--- src/rtl/im_loader_if.sv ---
// Byte-stream / IM write-port / status bundle of the program loader.
// master = byte source and status consumer, slave = the loader itself.
interface im_loader_if #(
  parameter int ADDR_WIDTH = 10
);
  logic                  start;
  logic                  byte_valid;
  logic [7:0]            byte_data;
  logic                  byte_ready;
  logic                  im_en_write;
  logic [ADDR_WIDTH-1:0] im_address;
  logic [15:0]           im_data_in;
  logic                  cpu_reset;
  logic                  busy;
  logic                  done;
  logic                  error;

  modport master (
    output start, byte_valid, byte_data,
    input  byte_ready, im_en_write, im_address, im_data_in,
    input  cpu_reset, busy, done, error
  );

  modport slave (
    input  start, byte_valid, byte_data,
    output byte_ready, im_en_write, im_address, im_data_in,
    output cpu_reset, busy, done, error
  );
endinterface

--- src/rtl/im_loader.sv ---
// Instruction-memory program loader: parses a framed byte stream
// (16-bit big-endian word count, big-endian words, XOR checksum), writes
// the words to consecutive IM addresses and keeps the CPU in reset until
// a verified image is present.
module im_loader #(
  parameter int ADDR_WIDTH = 10,
  parameter int BASE_ADDR  = 0
) (
  input logic      clk,
  input logic      reset,
  im_loader_if.slave bus
);

  typedef enum logic [3:0] {
    S_IDLE, S_LEN_HI, S_LEN_LO, S_DATA_HI, S_DATA_LO,
    S_WRITE, S_CHECK, S_DONE, S_ERROR
  } state_t;

  // Capacity in words; a 17-bit compare so count = 2^ADDR_WIDTH is legal.
  localparam logic [16:0]           CAP  = 17'(1) << ADDR_WIDTH;
  localparam logic [ADDR_WIDTH-1:0] BASE = ADDR_WIDTH'(BASE_ADDR);

  state_t                r_state;
  logic [7:0]            r_len_hi;
  logic [16:0]           r_count;
  logic [ADDR_WIDTH-1:0] r_addr;
  logic [15:0]           r_data;
  logic [7:0]            r_csum;
  logic                  r_en_write;
  logic                  r_cpu_reset;
  logic                  r_done;
  logic                  r_error;

  logic                  w_ready;
  logic                  w_idle_like;
  logic                  w_take;
  logic [16:0]           w_len;

  // Handshake and busy are decoded from the registered state only.
  always_comb begin
    w_ready     = (r_state == S_LEN_HI)  || (r_state == S_LEN_LO) ||
                  (r_state == S_DATA_HI) || (r_state == S_DATA_LO) ||
                  (r_state == S_CHECK);
    w_idle_like = (r_state == S_IDLE) || (r_state == S_DONE) ||
                  (r_state == S_ERROR);
    w_take      = w_ready && bus.byte_valid;
    w_len       = {1'b0, r_len_hi, bus.byte_data};
  end

  // Frame parser, write-pulse generator and status flags.
  always_ff @(posedge clk or posedge reset) begin
    if (reset) begin
      r_state     <= S_IDLE;
      r_len_hi    <= 8'h00;
      r_count     <= 17'd0;
      r_addr      <= BASE;
      r_data      <= 16'h0000;
      r_csum      <= 8'h00;
      r_en_write  <= 1'b0;
      r_cpu_reset <= 1'b1;
      r_done      <= 1'b0;
      r_error     <= 1'b0;
    end else begin
      unique case (r_state)
        S_IDLE, S_DONE, S_ERROR: begin
          if (bus.start) begin
            r_state     <= S_LEN_HI;
            r_done      <= 1'b0;
            r_error     <= 1'b0;
            r_csum      <= 8'h00;
            r_addr      <= BASE;
            r_cpu_reset <= 1'b1;
          end
        end
        S_LEN_HI: begin
          if (w_take) begin
            r_len_hi <= bus.byte_data;
            r_csum   <= r_csum ^ bus.byte_data;
            r_state  <= S_LEN_LO;
          end
        end
        S_LEN_LO: begin
          if (w_take) begin
            r_count <= w_len;
            r_csum  <= r_csum ^ bus.byte_data;
            if (w_len > CAP) begin
              r_state <= S_ERROR;
              r_error <= 1'b1;
            end else if (w_len == 17'd0) begin
              r_state <= S_CHECK;
            end else begin
              r_state <= S_DATA_HI;
            end
          end
        end
        S_DATA_HI: begin
          if (w_take) begin
            r_data[15:8] <= bus.byte_data;
            r_csum       <= r_csum ^ bus.byte_data;
            r_state      <= S_DATA_LO;
          end
        end
        S_DATA_LO: begin
          if (w_take) begin
            r_data[7:0] <= bus.byte_data;
            r_csum      <= r_csum ^ bus.byte_data;
            r_en_write  <= 1'b1;
            r_state     <= S_WRITE;
          end
        end
        S_WRITE: begin
          // Address/data held through this cycle; advance once the pulse ends.
          r_en_write <= 1'b0;
          r_addr     <= r_addr + 1'b1;
          r_count    <= r_count - 17'd1;
          r_state    <= (r_count == 17'd1) ? S_CHECK : S_DATA_HI;
        end
        S_CHECK: begin
          if (w_take) begin
            if (bus.byte_data == r_csum) begin
              r_state     <= S_DONE;
              r_done      <= 1'b1;
              r_cpu_reset <= 1'b0;
            end else begin
              r_state     <= S_ERROR;
              r_error     <= 1'b1;
              r_cpu_reset <= 1'b1;
            end
          end
        end
        default: r_state <= S_IDLE;
      endcase
    end
  end

  assign bus.byte_ready  = w_ready;
  assign bus.busy        = ~w_idle_like;
  assign bus.im_en_write = r_en_write;
  assign bus.im_address  = r_addr;
  assign bus.im_data_in  = r_data;
  assign bus.cpu_reset   = r_cpu_reset;
  assign bus.done        = r_done;
  assign bus.error       = r_error;

endmodule
--- src/flat_wrapper.sv ---
// flat-port wrapper written by rule: the top's interface ports become plain ports
module im_loader_flat 
#(
  parameter int ADDR_WIDTH = 10,
  parameter int BASE_ADDR  = 0
)
  (clk, reset, bus_start, bus_byte_valid, bus_byte_data, bus_byte_ready, bus_im_en_write, bus_im_address, bus_im_data_in, bus_cpu_reset, bus_busy, bus_done, bus_error);
  im_loader_if #(.ADDR_WIDTH(ADDR_WIDTH)) bus_i ();
  input logic clk;
  input logic reset;
  input wire logic [$bits(bus_i.start)-1:0] bus_start;
  input wire logic [$bits(bus_i.byte_valid)-1:0] bus_byte_valid;
  input wire logic [$bits(bus_i.byte_data)-1:0] bus_byte_data;
  output wire logic [$bits(bus_i.byte_ready)-1:0] bus_byte_ready;
  output wire logic [$bits(bus_i.im_en_write)-1:0] bus_im_en_write;
  output wire logic [$bits(bus_i.im_address)-1:0] bus_im_address;
  output wire logic [$bits(bus_i.im_data_in)-1:0] bus_im_data_in;
  output wire logic [$bits(bus_i.cpu_reset)-1:0] bus_cpu_reset;
  output wire logic [$bits(bus_i.busy)-1:0] bus_busy;
  output wire logic [$bits(bus_i.done)-1:0] bus_done;
  output wire logic [$bits(bus_i.error)-1:0] bus_error;
  assign bus_i.start = bus_start;
  assign bus_i.byte_valid = bus_byte_valid;
  assign bus_i.byte_data = bus_byte_data;
  assign bus_byte_ready = bus_i.byte_ready;
  assign bus_im_en_write = bus_i.im_en_write;
  assign bus_im_address = bus_i.im_address;
  assign bus_im_data_in = bus_i.im_data_in;
  assign bus_cpu_reset = bus_i.cpu_reset;
  assign bus_busy = bus_i.busy;
  assign bus_done = bus_i.done;
  assign bus_error = bus_i.error;
  im_loader #(.ADDR_WIDTH(ADDR_WIDTH), .BASE_ADDR(BASE_ADDR)) u_core (.clk(clk), .reset(reset), .bus(bus_i));
endmodule
--- config.mk ---
export PLATFORM = ihp-sg13g2
export DESIGN_NAME = im_loader_flat
export DESIGN_NICKNAME = d
export VERILOG_FILES = /design/src/rtl/im_loader_if.sv /design/src/rtl/im_loader.sv /design/src/flat_wrapper.sv
export SDC_FILE = /design/constraint.sdc
export NUM_CORES = 1
export LEC_CHECK = 0
export BUFFER_PORTS_ARGS = -buffer_cell sg13g2_buf_2
export CAP_MARGIN = 25
export CELL_PAD_IN_SITES_DETAIL_PLACEMENT = 0
export CELL_PAD_IN_SITES_GLOBAL_PLACEMENT = 1
export CORE_UTILIZATION = 45
export CTS_CLUSTER_SIZE = 6
export DETAILED_ROUTE_END_ITERATION = 6
export GPL_ROUTABILITY_DRIVEN = 1
export PLACE_DENSITY_LB_ADDON = 0.1
export RECOVER_POWER = 50
export SLEW_MARGIN = 0
export SYNTH_ARGS = -nofsm -noshare
export SYNTH_HDL_FRONTEND = slang
export SYNTH_SLANG_ARGS = --single-unit
--- constraint.sdc ---
create_clock -name clk -period 2.14 [get_ports clk]
set_input_delay 0.321 -clock clk [delete_from_list [all_inputs] [get_ports clk]]
set_output_delay 0.321 -clock clk [all_outputs]
set_load 0.01 [all_outputs]
--- ihp-sg13g2_excerpts/config.mk ---
# From ihp-sg13g2/config.mk (excerpt)
# A value set with ?= is a default, which the design's own settings replace.
export DONT_USE_CELLS += \
sg13g2_lgcp_1 \
sg13g2_sighold \
sg13g2_slgcp_1 \
sg13g2_dfrbp_2
export IO_PLACER_V ?= Metal2
export IO_PLACER_H ?= Metal3
export CORE_MARGIN ?= 17.5
export PLACE_DENSITY ?= 0.65
export MIN_ROUTING_LAYER    ?= Metal2
export MAX_ROUTING_LAYER    ?= Metal5
--- ihp-sg13g2_excerpts/tech.lef ---
# From ihp-sg13g2/lef/sg13g2_tech.lef (excerpt)
LAYER Metal1
  TYPE ROUTING ;
  DIRECTION HORIZONTAL ;
  PITCH 0.42 ;
  WIDTH 0.16 ;
END Metal1
LAYER Metal2
  TYPE ROUTING ;
  DIRECTION VERTICAL ;
  PITCH 0.48 ;
  WIDTH 0.20 ;
END Metal2
LAYER Metal3
  TYPE ROUTING ;
  DIRECTION HORIZONTAL ;
  PITCH 0.42 ;
  WIDTH 0.20 ;
END Metal3
LAYER Metal4
  TYPE ROUTING ;
  DIRECTION VERTICAL ;
  PITCH 0.48 ;
  WIDTH 0.20 ;
END Metal4
LAYER Metal5
  TYPE ROUTING ;
  DIRECTION HORIZONTAL ;
  PITCH 0.42 ;
  WIDTH 0.20 ;
END Metal5
# From ihp-sg13g2/lef/sg13g2_stdcell.lef (excerpt)
SITE CoreSite
  CLASS CORE ;
  SIZE 0.48 BY 3.78 ;
END CoreSite
--- ihp-sg13g2_excerpts/setRC.tcl ---
# From ihp-sg13g2/setRC.tcl (excerpt)
# kohm/um and pF/um, for estimates until the routed wires are extracted.
set_layer_rc -layer Metal2 -resistance 2.53519E-03 -capacitance 1.69121E-04
set_layer_rc -layer Metal3 -resistance 1.54329E-03 -capacitance 1.82832E-04
set_layer_rc -layer Metal4 -resistance 6.31424E-04 -capacitance 1.66454E-04
set_layer_rc -layer Metal5 -resistance 6.84051E-04 -capacitance 8.57431E-05
set_wire_rc -signal -resistance 2.07259E-03 -capacitance 1.73072E-04
set_wire_rc -clock -resistance 2.48603E-03 -capacitance 1.44812E-04
--- ihp-sg13g2_excerpts/cells.lib ---
/* Excerpt of the cell library that the flow read, with its values unchanged. Cells: for some kinds
   of gate, the type with the most instances after synthesis. It also covers part of the worst setup
   path after synthesis. Delay tables are given for some arcs of that path, cut to the rows and
   columns near its slews and loads. Where several tables fit an arc's edges, the slowest sets its
   delay; tables that set no delay on this path are left out. Further tables are examples, with
   their first few index points only. Other cells, attributes and tables are omitted. */
/* ihp-sg13g2/lib/sg13g2_stdcell_typ_1p20V_25C.lib */
library (sg13g2_stdcell_typ_1p20V_25C) {
  delay_model : table_lookup;
  capacitive_load_unit (1,pf);
  leakage_power_unit : "1pW";
  time_unit : "1ns";
  voltage_unit : "1V";
  input_threshold_pct_fall : 50;
  input_threshold_pct_rise : 50;
  nom_temperature : 25;
  nom_voltage : 1.2;
  output_threshold_pct_fall : 50;
  output_threshold_pct_rise : 50;
  slew_lower_threshold_pct_fall : 20;
  slew_lower_threshold_pct_rise : 20;
  slew_upper_threshold_pct_fall : 80;
  slew_upper_threshold_pct_rise : 80;
  operating_conditions (sg13g2_stdcell_typ_1p20V_25C) {
    process : 1;
    temperature : 25;
    voltage : 1.2;
  }
  power_lut_template (POWER_7x7ds1) {
    variable_1 : input_transition_time;
    variable_2 : total_output_net_capacitance;
  }
  lu_table_template (TIMING_DELAY_7x7ds1) {
    variable_1 : input_net_transition;
    variable_2 : total_output_net_capacitance;
  }
  power_lut_template (passive_POWER_7x1ds1) {
    variable_1 : input_transition_time;
  }
  cell (sg13g2_a21o_1) {
    area : 12.7008;
    pin (X) {
      direction : "output";
      function : "((A1*A2)+B1)";
      timing () {
        related_pin : "A2";
        timing_sense : positive_unate;
        timing_type : combinational;
        when : "!B1";
        cell_fall (TIMING_DELAY_7x7ds1) {
          index_1 ("0.0186, 0.0966, 0.174");
          index_2 ("0.001, 0.0234, 0.039");
          values ( \
            "0.100553, 0.165033, 0.201213", \
            "0.131804, 0.196942, 0.23306", \
            "0.153553, 0.220067, 0.256482" \
          );
        }
      }
    }
    pin (A1) {
      direction : "input";
      capacitance : 0.00271758;
    }
    pin (A2) {
      direction : "input";
      capacitance : 0.00280734;
    }
    pin (B1) {
      direction : "input";
      capacitance : 0.00263163;
    }
  }
  cell (sg13g2_buf_2) {
    area : 9.072;
    pin (X) {
      direction : "output";
      function : "A";
      timing () {
        related_pin : "A";
        timing_sense : positive_unate;
        timing_type : combinational;
        cell_rise (TIMING_DELAY_7x7ds1) {
          index_1 ("0.0186, 0.0966");
          index_2 ("0.001, 0.0468");
          values ( \
            "0.0560683, 0.126202", \
            "0.0935084, 0.164723" \
          );
        }
      }
    }
    pin (A) {
      direction : "input";
      capacitance : 0.00261926;
    }
  }
  cell (sg13g2_dfrbpq_1) {
    area : 48.9888;
    cell_leakage_power : 510.516;
    pin (Q) {
      direction : "output";
      function : "IQ";
    }
    pin (CLK) {
      direction : "input";
      capacitance : 0.00276968;
      internal_power () {
        rise_power (passive_POWER_7x1ds1) {
          index_1 ("0.0186, 0.0966, 0.174");
          values ( \
            "0.0110468, 0.0106605, 0.0106869" \
          );
        }
      }
    }
    pin (D) {
      direction : "input";
      capacitance : 0.00141962;
    }
    pin (RESET_B) {
      direction : "input";
      capacitance : 0.00508666;
    }
    ff (IQ,IQN) {
      clear : "RESET_B'";
      clocked_on : "CLK";
      next_state : "D";
    }
  }
  cell (sg13g2_mux2_1) {
    area : 18.144;
    cell_leakage_power : 246.339;
    pin (X) {
      direction : "output";
      function : "(!S*A0)+(S*A1)";
      internal_power () {
        related_pin : "S";
        rise_power (POWER_7x7ds1) {
          index_1 ("0.0186, 0.0966");
          index_2 ("0.001, 0.0234");
          values ( \
            "0.00907677, 0.00945737", \
            "0.00898543, 0.00934673" \
          );
        }
      }
    }
    pin (A0) {
      direction : "input";
      capacitance : 0.00278055;
    }
    pin (A1) {
      direction : "input";
      capacitance : 0.00288461;
    }
    pin (S) {
      direction : "input";
      capacitance : 0.00505031;
    }
  }
  cell (sg13g2_nand2_1) {
    area : 7.2576;
    cell_leakage_power : 81.2456;
    pin (Y) {
      direction : "output";
      function : "!(A*B)";
    }
    pin (A) {
      direction : "input";
      capacitance : 0.00288593;
    }
    pin (B) {
      direction : "input";
      capacitance : 0.00297812;
    }
  }
  cell (sg13g2_nand3b_1) {
    area : 12.7008;
    pin (Y) {
      direction : "output";
      function : "!(!A_N*B*C)";
      timing () {
        related_pin : "C";
        timing_sense : negative_unate;
        timing_type : combinational;
        cell_fall (TIMING_DELAY_7x7ds1) {
          index_1 ("0.0186, 0.0966");
          index_2 ("0.001, 0.0234");
          values ( \
            "0.0602347, 0.196311", \
            "0.0852217, 0.226951" \
          );
        }
      }
    }
    pin (A_N) {
      direction : "input";
      capacitance : 0.00222256;
    }
    pin (B) {
      direction : "input";
      capacitance : 0.00297309;
    }
    pin (C) {
      direction : "input";
      capacitance : 0.00298984;
    }
  }
  cell (sg13g2_nor2_1) {
    area : 7.2576;
    cell_leakage_power : 82.9235;
    pin (Y) {
      direction : "output";
      function : "!(A+B)";
    }
    pin (A) {
      direction : "input";
      capacitance : 0.00304068;
    }
    pin (B) {
      direction : "input";
      capacitance : 0.00291906;
    }
  }
  cell (sg13g2_nor2b_1) {
    area : 9.072;
    pin (Y) {
      direction : "output";
      function : "!(A+!B_N)";
      timing () {
        related_pin : "B_N";
        timing_sense : positive_unate;
        timing_type : combinational;
        cell_rise (TIMING_DELAY_7x7ds1) {
          index_1 ("0.0186, 0.0966, 0.174");
          index_2 ("0.001, 0.0234");
          values ( \
            "0.0718906, 0.203199", \
            "0.105429, 0.236985", \
            "0.126989, 0.258726" \
          );
        }
      }
    }
    pin (A) {
      direction : "input";
      capacitance : 0.00292348;
    }
    pin (B_N) {
      direction : "input";
      capacitance : 0.00226593;
    }
  }
  cell (sg13g2_o21ai_1) {
    area : 9.072;
    cell_leakage_power : 126.64;
    pin (Y) {
      direction : "output";
      function : "!((A1+A2)*B1)";
      timing () {
        related_pin : "B1";
        timing_sense : negative_unate;
        timing_type : combinational;
        when : "(!A1 * A2)";
        cell_rise (TIMING_DELAY_7x7ds1) {
          index_1 ("0.0186, 0.0966, 0.174");
          index_2 ("0.001, 0.0234");
          values ( \
            "0.0262113, 0.103863", \
            "0.049992, 0.147256", \
            "0.0625123, 0.18345" \
          );
        }
      }
    }
    pin (A1) {
      direction : "input";
      capacitance : 0.00337155;
    }
    pin (A2) {
      direction : "input";
      capacitance : 0.0033406;
    }
    pin (B1) {
      direction : "input";
      capacitance : 0.00320963;
    }
  }
}
### After elaboration in Yosys (flattened, before gate mapping)

Cells that the tools add are included.

* register bits: 67
* bits of input ports: 12
* output and inout bits: 32
* word-level logic and storage cells: 97

* $add $sub $neg: 2
* magnitude comparators: 1
* equal/unequal tests: 20
* mux-type cells: 33
* bitwise gates (word level): 2
* reductions and logical operators: 28

Operators with widths (number)
* $pmux W17 S2: 1
* $mux W4: 8
* $pmux W4 S7: 1
* $pmux W10 S2: 1
* $eq A17 B1 Y1 const B: 1
* $logic_not A17 Y1: 1
* $mux W17: 1
* $sub A17 B1 Y17 const B: 1
* $eq A4 B3 Y1 const B: 4
* $gt A16 B11 Y1 const B: 1
* $mux W8: 2
* $pmux W8 S2: 1
* $ne A2 B1 Y1 const B: 6
* $reduce_and A2 Y1: 6
* $reduce_and A6 Y1: 2
* $mux W1: 11
* $add A10 B1 Y10 const B: 1
* $mux W10: 1
* $reduce_bool A2 Y1: 5
* $eq A4 B2 Y1 const B: 2
* $eq A8 B8 Y1: 1
* $ne A2 B2 Y1 const B: 4
* $xor A8 B8 Y8: 1
* $logic_or A1 B1 Y1: 6
* 13 further kinds: 17

### Logic depth before layout (Yosys ltp)

* word-level depth: 8
* depth in mapped cells: 8
* gate-level depth less buffers: 6

### Worst setup path after synthesis

Ideal clock, no wire load.

* path type: in2reg
* start point: input bus_byte_valid
* end point: register u_core.r_csum[0]
* library setup time: 119 ps
* data arrival time: 1097 ps
* data required time: 2021 ps
* setup slack: 924 ps
* stages on the path: 8
* buffers on the path: 3
* cells stage by stage: buf_2 -> nor2b_1 -> nand3b_1 -> buf_2 -> o21ai_1 -> buf_1 -> o21ai_1 -> a21o_1

* word-level cells in the longest chain between the ends: 3

RTL lines
* start: declaration: line flat_wrapper.sv:12 `input wire logic [$bits(bus_i.byte_valid)-1:0] bus_byte_valid;`
* $logic_and A1 B1 Y1: line im_loader.sv:46 `w_take = w_ready && bus.byte_valid;`
* $ne A2 B1 Y1 (no line)
* $reduce_and A3 Y1 (no line)
* end signal: assignment: line im_loader.sv:78 `r_csum <= r_csum ^ bus.byte_data;`
* end signal: assignment: line im_loader.sv:85 `r_csum <= r_csum ^ bus.byte_data;`
* end signal: assignment: line im_loader.sv:99 `r_csum <= r_csum ^ bus.byte_data;`
* end: declaration: line im_loader.sv:28 `logic [7:0] r_csum;`

Every way passes these cells.
A chain may end at the register's enable or synchronous reset.

### Worst setup path in the final report

* start point: register u_core.r_state[0]
* end point: register u_core.r_csum[7]

* word-level cells in the longest chain between the ends: 8
* elaborated cells between the ends (all ways): 20

RTL lines
* start: declaration: line im_loader.sv:23 `state_t r_state;`
* start signal: assignment: line im_loader.sv:116 `r_state <= (r_count == 17'd1) ? S_CHECK : S_DATA_HI;`
* $eq A4 B1 Y1 or $eq A4 B2 Y1 (tied branches): line im_loader.sv:41, im_loader.sv:64
* $logic_or A1 B1 Y1 (2 in a row): line im_loader.sv:41 `w_ready = (r_state == S_LEN_HI) || (r_state == S_LEN_LO) ||`
* $logic_or A1 B1 Y1 (2 in a row): line im_loader.sv:42 `(r_state == S_DATA_HI) || (r_state == S_DATA_LO) ||`
* $logic_and A1 B1 Y1: line im_loader.sv:46
* $ne A2 B1 Y1 (no line)
* $reduce_and A3 Y1 (no line)

Several ways; a longest one is shown, not always the timed one.

### Cells and area after synthesis, for the excerpt's cell types

Cells by type
* dfrbpq_1: number 67, total area 3282.2 um^2
* o21ai_1: number 37, total area 335.7 um^2
* nand2_1: number 35, total area 254.0 um^2
* nor2_1: number 35, total area 254.0 um^2
* mux2_1: number 21, total area 381.0 um^2
* a21o_1: number 11, total area 139.7 um^2
* buf_2: number 8, total area 72.6 um^2
* nor2b_1: number 5, total area 45.4 um^2
* nand3b_1: number 2, total area 25.4 um^2
* types not in the excerpt (22): number 156, total area 1594.6 um^2
* total: number 377, total area 6384.6 um^2

### Worst setup path after synthesis, arc by arc

Ideal clock, no wire load.

* path type: in2reg
* input arrival: 0.3210 ns

Arc by arc
* buf_2: timing arc A -> X, transitions rise -> rise, input slew 0.0000 ns, load 0.0277 pF, arc delay 0.0879 ns, output arrival 0.4089 ns
* nor2b_1: timing arc B_N -> Y, transitions rise -> rise, input slew 0.0666 ns, load 0.0062 pF, arc delay 0.1231 ns, output arrival 0.5320 ns
* nand3b_1: timing arc C -> Y, transitions rise -> fall, input slew 0.0793 ns, load 0.0026 pF, arc delay 0.0896 ns, output arrival 0.6216 ns
* buf_2: timing arc A -> X, transitions fall -> fall, input slew 0.0542 ns, load 0.0272 pF, arc delay 0.1131 ns, output arrival 0.7347 ns
* o21ai_1: timing arc B1 -> Y, transitions fall -> rise, input slew 0.0543 ns, load 0.0023 pF, arc delay 0.0421 ns, output arrival 0.7768 ns
* buf_1: timing arc A -> X, transitions rise -> rise, input slew 0.0654 ns, load 0.0264 pF, arc delay 0.1440 ns, output arrival 0.9208 ns
* o21ai_1: timing arc B1 -> Y, transitions rise -> fall, input slew 0.1159 ns, load 0.0028 pF, arc delay 0.0635 ns, output arrival 0.9843 ns
* a21o_1: timing arc A2 -> X, transitions fall -> fall, input slew 0.0464 ns, load 0.0014 pF, arc delay 0.1129 ns, output arrival 1.0972 ns

* data arrival time: 1.0972 ns
* data required time: 2.0211 ns
* setup slack: 0.9239 ns

==> impl_metrics.json <==
{
  "taps": 0,
  "cp_cell_sequence": "buf_1, nor2b_1, a21o_1, inv_1, o21ai_1, o21ai_1, a21o_1",
  "cp_num_buf_inv": 2,
  "grt_max_degree": 17,
  "ys_seq_area_frac": 0.514,
  "synth_ff_type": "dfrbpq_1",
  "drive_above_1_share": 0.108,
  "cp_max_fo": 8,
  "violations": "fanout limit",
  "fin_skew_ns": 0.00857,
  "clkSlewWorstSetupHoldPaths_ns": 0.04,
  "max_stage_delay_ns": 0.37,
  "cts_hold_buf": 0,
  "die_h_um": 154,
  "ys_types": 31,
  "final_common_cell": "dfrbpq_1",
  "status": "complete, but fails checks",
  "antenna_left": 0,
  "startpoint_type": "flop",
  "layout_common_cells": "dfrbpq_1 (67), buf_1 (43), o21ai_1 (37)",
  "drc": 0,
  "nets": 463,
  "antenna_found_initial": 0,
  "irDropWorstVdd_v": 0.00705,
  "place_hpwl_mm": 9.44,
  "synth_area_per_cell_sq_um": 16.9,
  "hold_violations": 0,
  "fin_ws_ns": 0.475,
  "slew_headroom": 0.791,
  "layout.cells.non_filler": 462,
  "leakagePower_nw": 450,
  "min_period_over_period": 0.778,
  "drv_slew": 0,
  "wirelength_mm": 12.7,
  "grt_first_pass_wirelength_mm": 20.5,
  "portBuffers": 43,
  "cts_root_buf": "buf_4",
  "track_usage": 0.0767,
  "synth_nets": 389,
  "grt_overflow_total": 0,
  "synth_seq_cells": 67,
  "critPathCaptureType": "flop",
  "drv_fanout": 1,
  "cts_resized": 0,
  "min_path_type": "in2reg",
  "antenna_cells": 0,
  "fin_setup_tns_ns": 0,
  "max_freq_mhz": 601,
  "grt_pass1_vias": 3116,
  "cts_setup_buffers": 0,
  "setup_violations": 0,
  "vias": 3029,
  "io_pins": 44,
  "clockBufferDepth": 2,
  "cp.arrival_ns": 1.89,
  "critPathTopFamily": "compound AO/OA/AOI/OAI gates",
  "die_w_um": 154,
  "clock-sinks": 67,
  "worst_hold_slack_ns": 0.224,
  "area_delta_synth_final_pct": 13.5,
  "die_area_sq_mm": 0.0238,
  "cts_tree": "done",
  "yosys_warnings": 1,
  "yosysTopAreaCell": "dfrbpq_1",
  "cp.required_ns": 2.36,
  "synth_cells": 377,
  "dp.cells": 432,
  "fp-row-count": 31,
  "drt_pass1_iterations": 4,
  "ys_top_cells_by_area": "dfrbpq_1 (51%), mux2_1 (6.0%), o21ai_1 (5.3%)",
  "worst_slew_pin_slew_ns": 0.525,
  "grt_setup_unrepaired": "no",
  "cellPowerDensity_mw_per_mm2": 667,
  "core_sq_mm": 0.0139,
  "wl_per_cell_um": 27.5,
  "insertion_delay_ns": 0.34,
  "crit_slowest_cell": "o21ai_1",
  "cts_buffers": 17,
  "dp_slack_ns": 0.507,
  "maxCapViolCount": 0,
  "place.gp.congestion": 0.478,
  "netlist.area_leader.share": 0.514,
  "drt_iter0_drc": 141,
  "cts_max_level": 4,
  "initial_core_util": 0.460,
  "layout_min_cycle_time_ns": 1.66,
  "path_class": "reg2reg",
  "syn_area_sq_mm": 0.00638,
  "viasPerCell": 6.56
}
==> where the power goes <==
group,switching (mW),internal (mW),total (mW)
Clock,0.368,0.581,0.949
Sequential,0.237,2.39,2.63
Combinational,0.716,0.540,1.26
Total,1.32,3.51,4.84
==> per-layer routing <==
layer	wire (um)	global-route usage	part of all wire	up-vias
Metal4	315	0	0.025	0
Metal3	5730	0.124	0.45	60
Metal2	6640	0.191	0.52	1419
Metal1	-	-	-	1550
Metal5	0	0	0	-
==> worst min-delay path, stage by stage <==
cell	delay, ns
buf_2	0.11
nand2_1	0.05
o21ai_1	0.04
==> metrics by stage <==
stage               cell area [sq um]   util  power, mW
floorplan                        6380      -       3.51
CTS                              7280  0.524       4.90
detailed placement               6820  0.491       3.93
global placement                 6820  0.491       3.92
global route                     7250  0.522       5.12
finish                           7250  0.522       4.84
==> cells by family after synthesis <==
family,count (synthesis),share of synthesized area
simple gates,169,0.244
compound gates,80,0.126
flops,67,0.514
buf+inv,33,0.0398
mux,21,0.0597
xor+xnor,7,0.0159
==> worst paths after layout <==
| path | cells after the start | slack [ns] | from | endpoint |
|---|---|---|---|---|
| worst max-delay path | 7 | 0.48 | u_core.r_state[0]$_DFFE_PP0P_ | u_core.r_csum[7]$_DFFE_PP0P_ |
| worst min-delay path | 3 | 0.22 | bus_byte_data[2] | u_core.r_len_hi[2]$_DFFE_PP0P_ |
| worst max register to register | 7 | 0.48 | u_core.r_state[0]$_DFFE_PP0P_ | u_core.r_csum[7]$_DFFE_PP0P_ |
| worst min register to register | 2 | 0.28 | u_core.bus.im_en_write$_DFFE_PP0P_ | u_core.bus.im_en_write$_DFFE_PP0P_ |
| max in group asynchronous | 4 | 1.26 | reset | u_core.r_count[6]$_DFFE_PP0P_ |
| min in group asynchronous | 2 | 0.31 | reset | u_core.r_csum[1]$_DFFE_PP0P_ |
==> flip-flops by register name, indices dropped and copies added (netlist names) <==
| signal | cells |
|---|---|
| u_core.r_csum | 8 |
| u_core.bus.im_data_in | 16 |
| u_core.bus.done | 1 |
| u_core.r_len_hi | 8 |
| u_core.r_count | 17 |
| u_core.bus.im_address | 10 |
| u_core.bus.error | 1 |
| u_core.bus.cpu_reset | 1 |
| u_core.r_state | 4 |
| u_core.bus.im_en_write | 1 |
==> final cells by class <==
class	instances	area (sq um)
inverters	18	98.0
flip-flops and latches	67	3280
clock buffers	17	392
repair buffers	70	557
clock inverters	13	70.8
multi-input cells	277	2850
fillers	806	6640
==> synth_stat cells (7+ instances only) <==
library cell	n
nand2_1	35
nor3_1	12
inv_1	18
nor2_1	35
o21ai_1	37
dfrbpq_1	67
buf_2	8
and2_1	9
mux2_1	21
nor4_1	12
nand4_1	7
nand3_1	18
nand2b_1	14
a22oi_1	8
a21oi_1	19
a21o_1	11
Note: power is estimated with default switching activity, not from simulation.
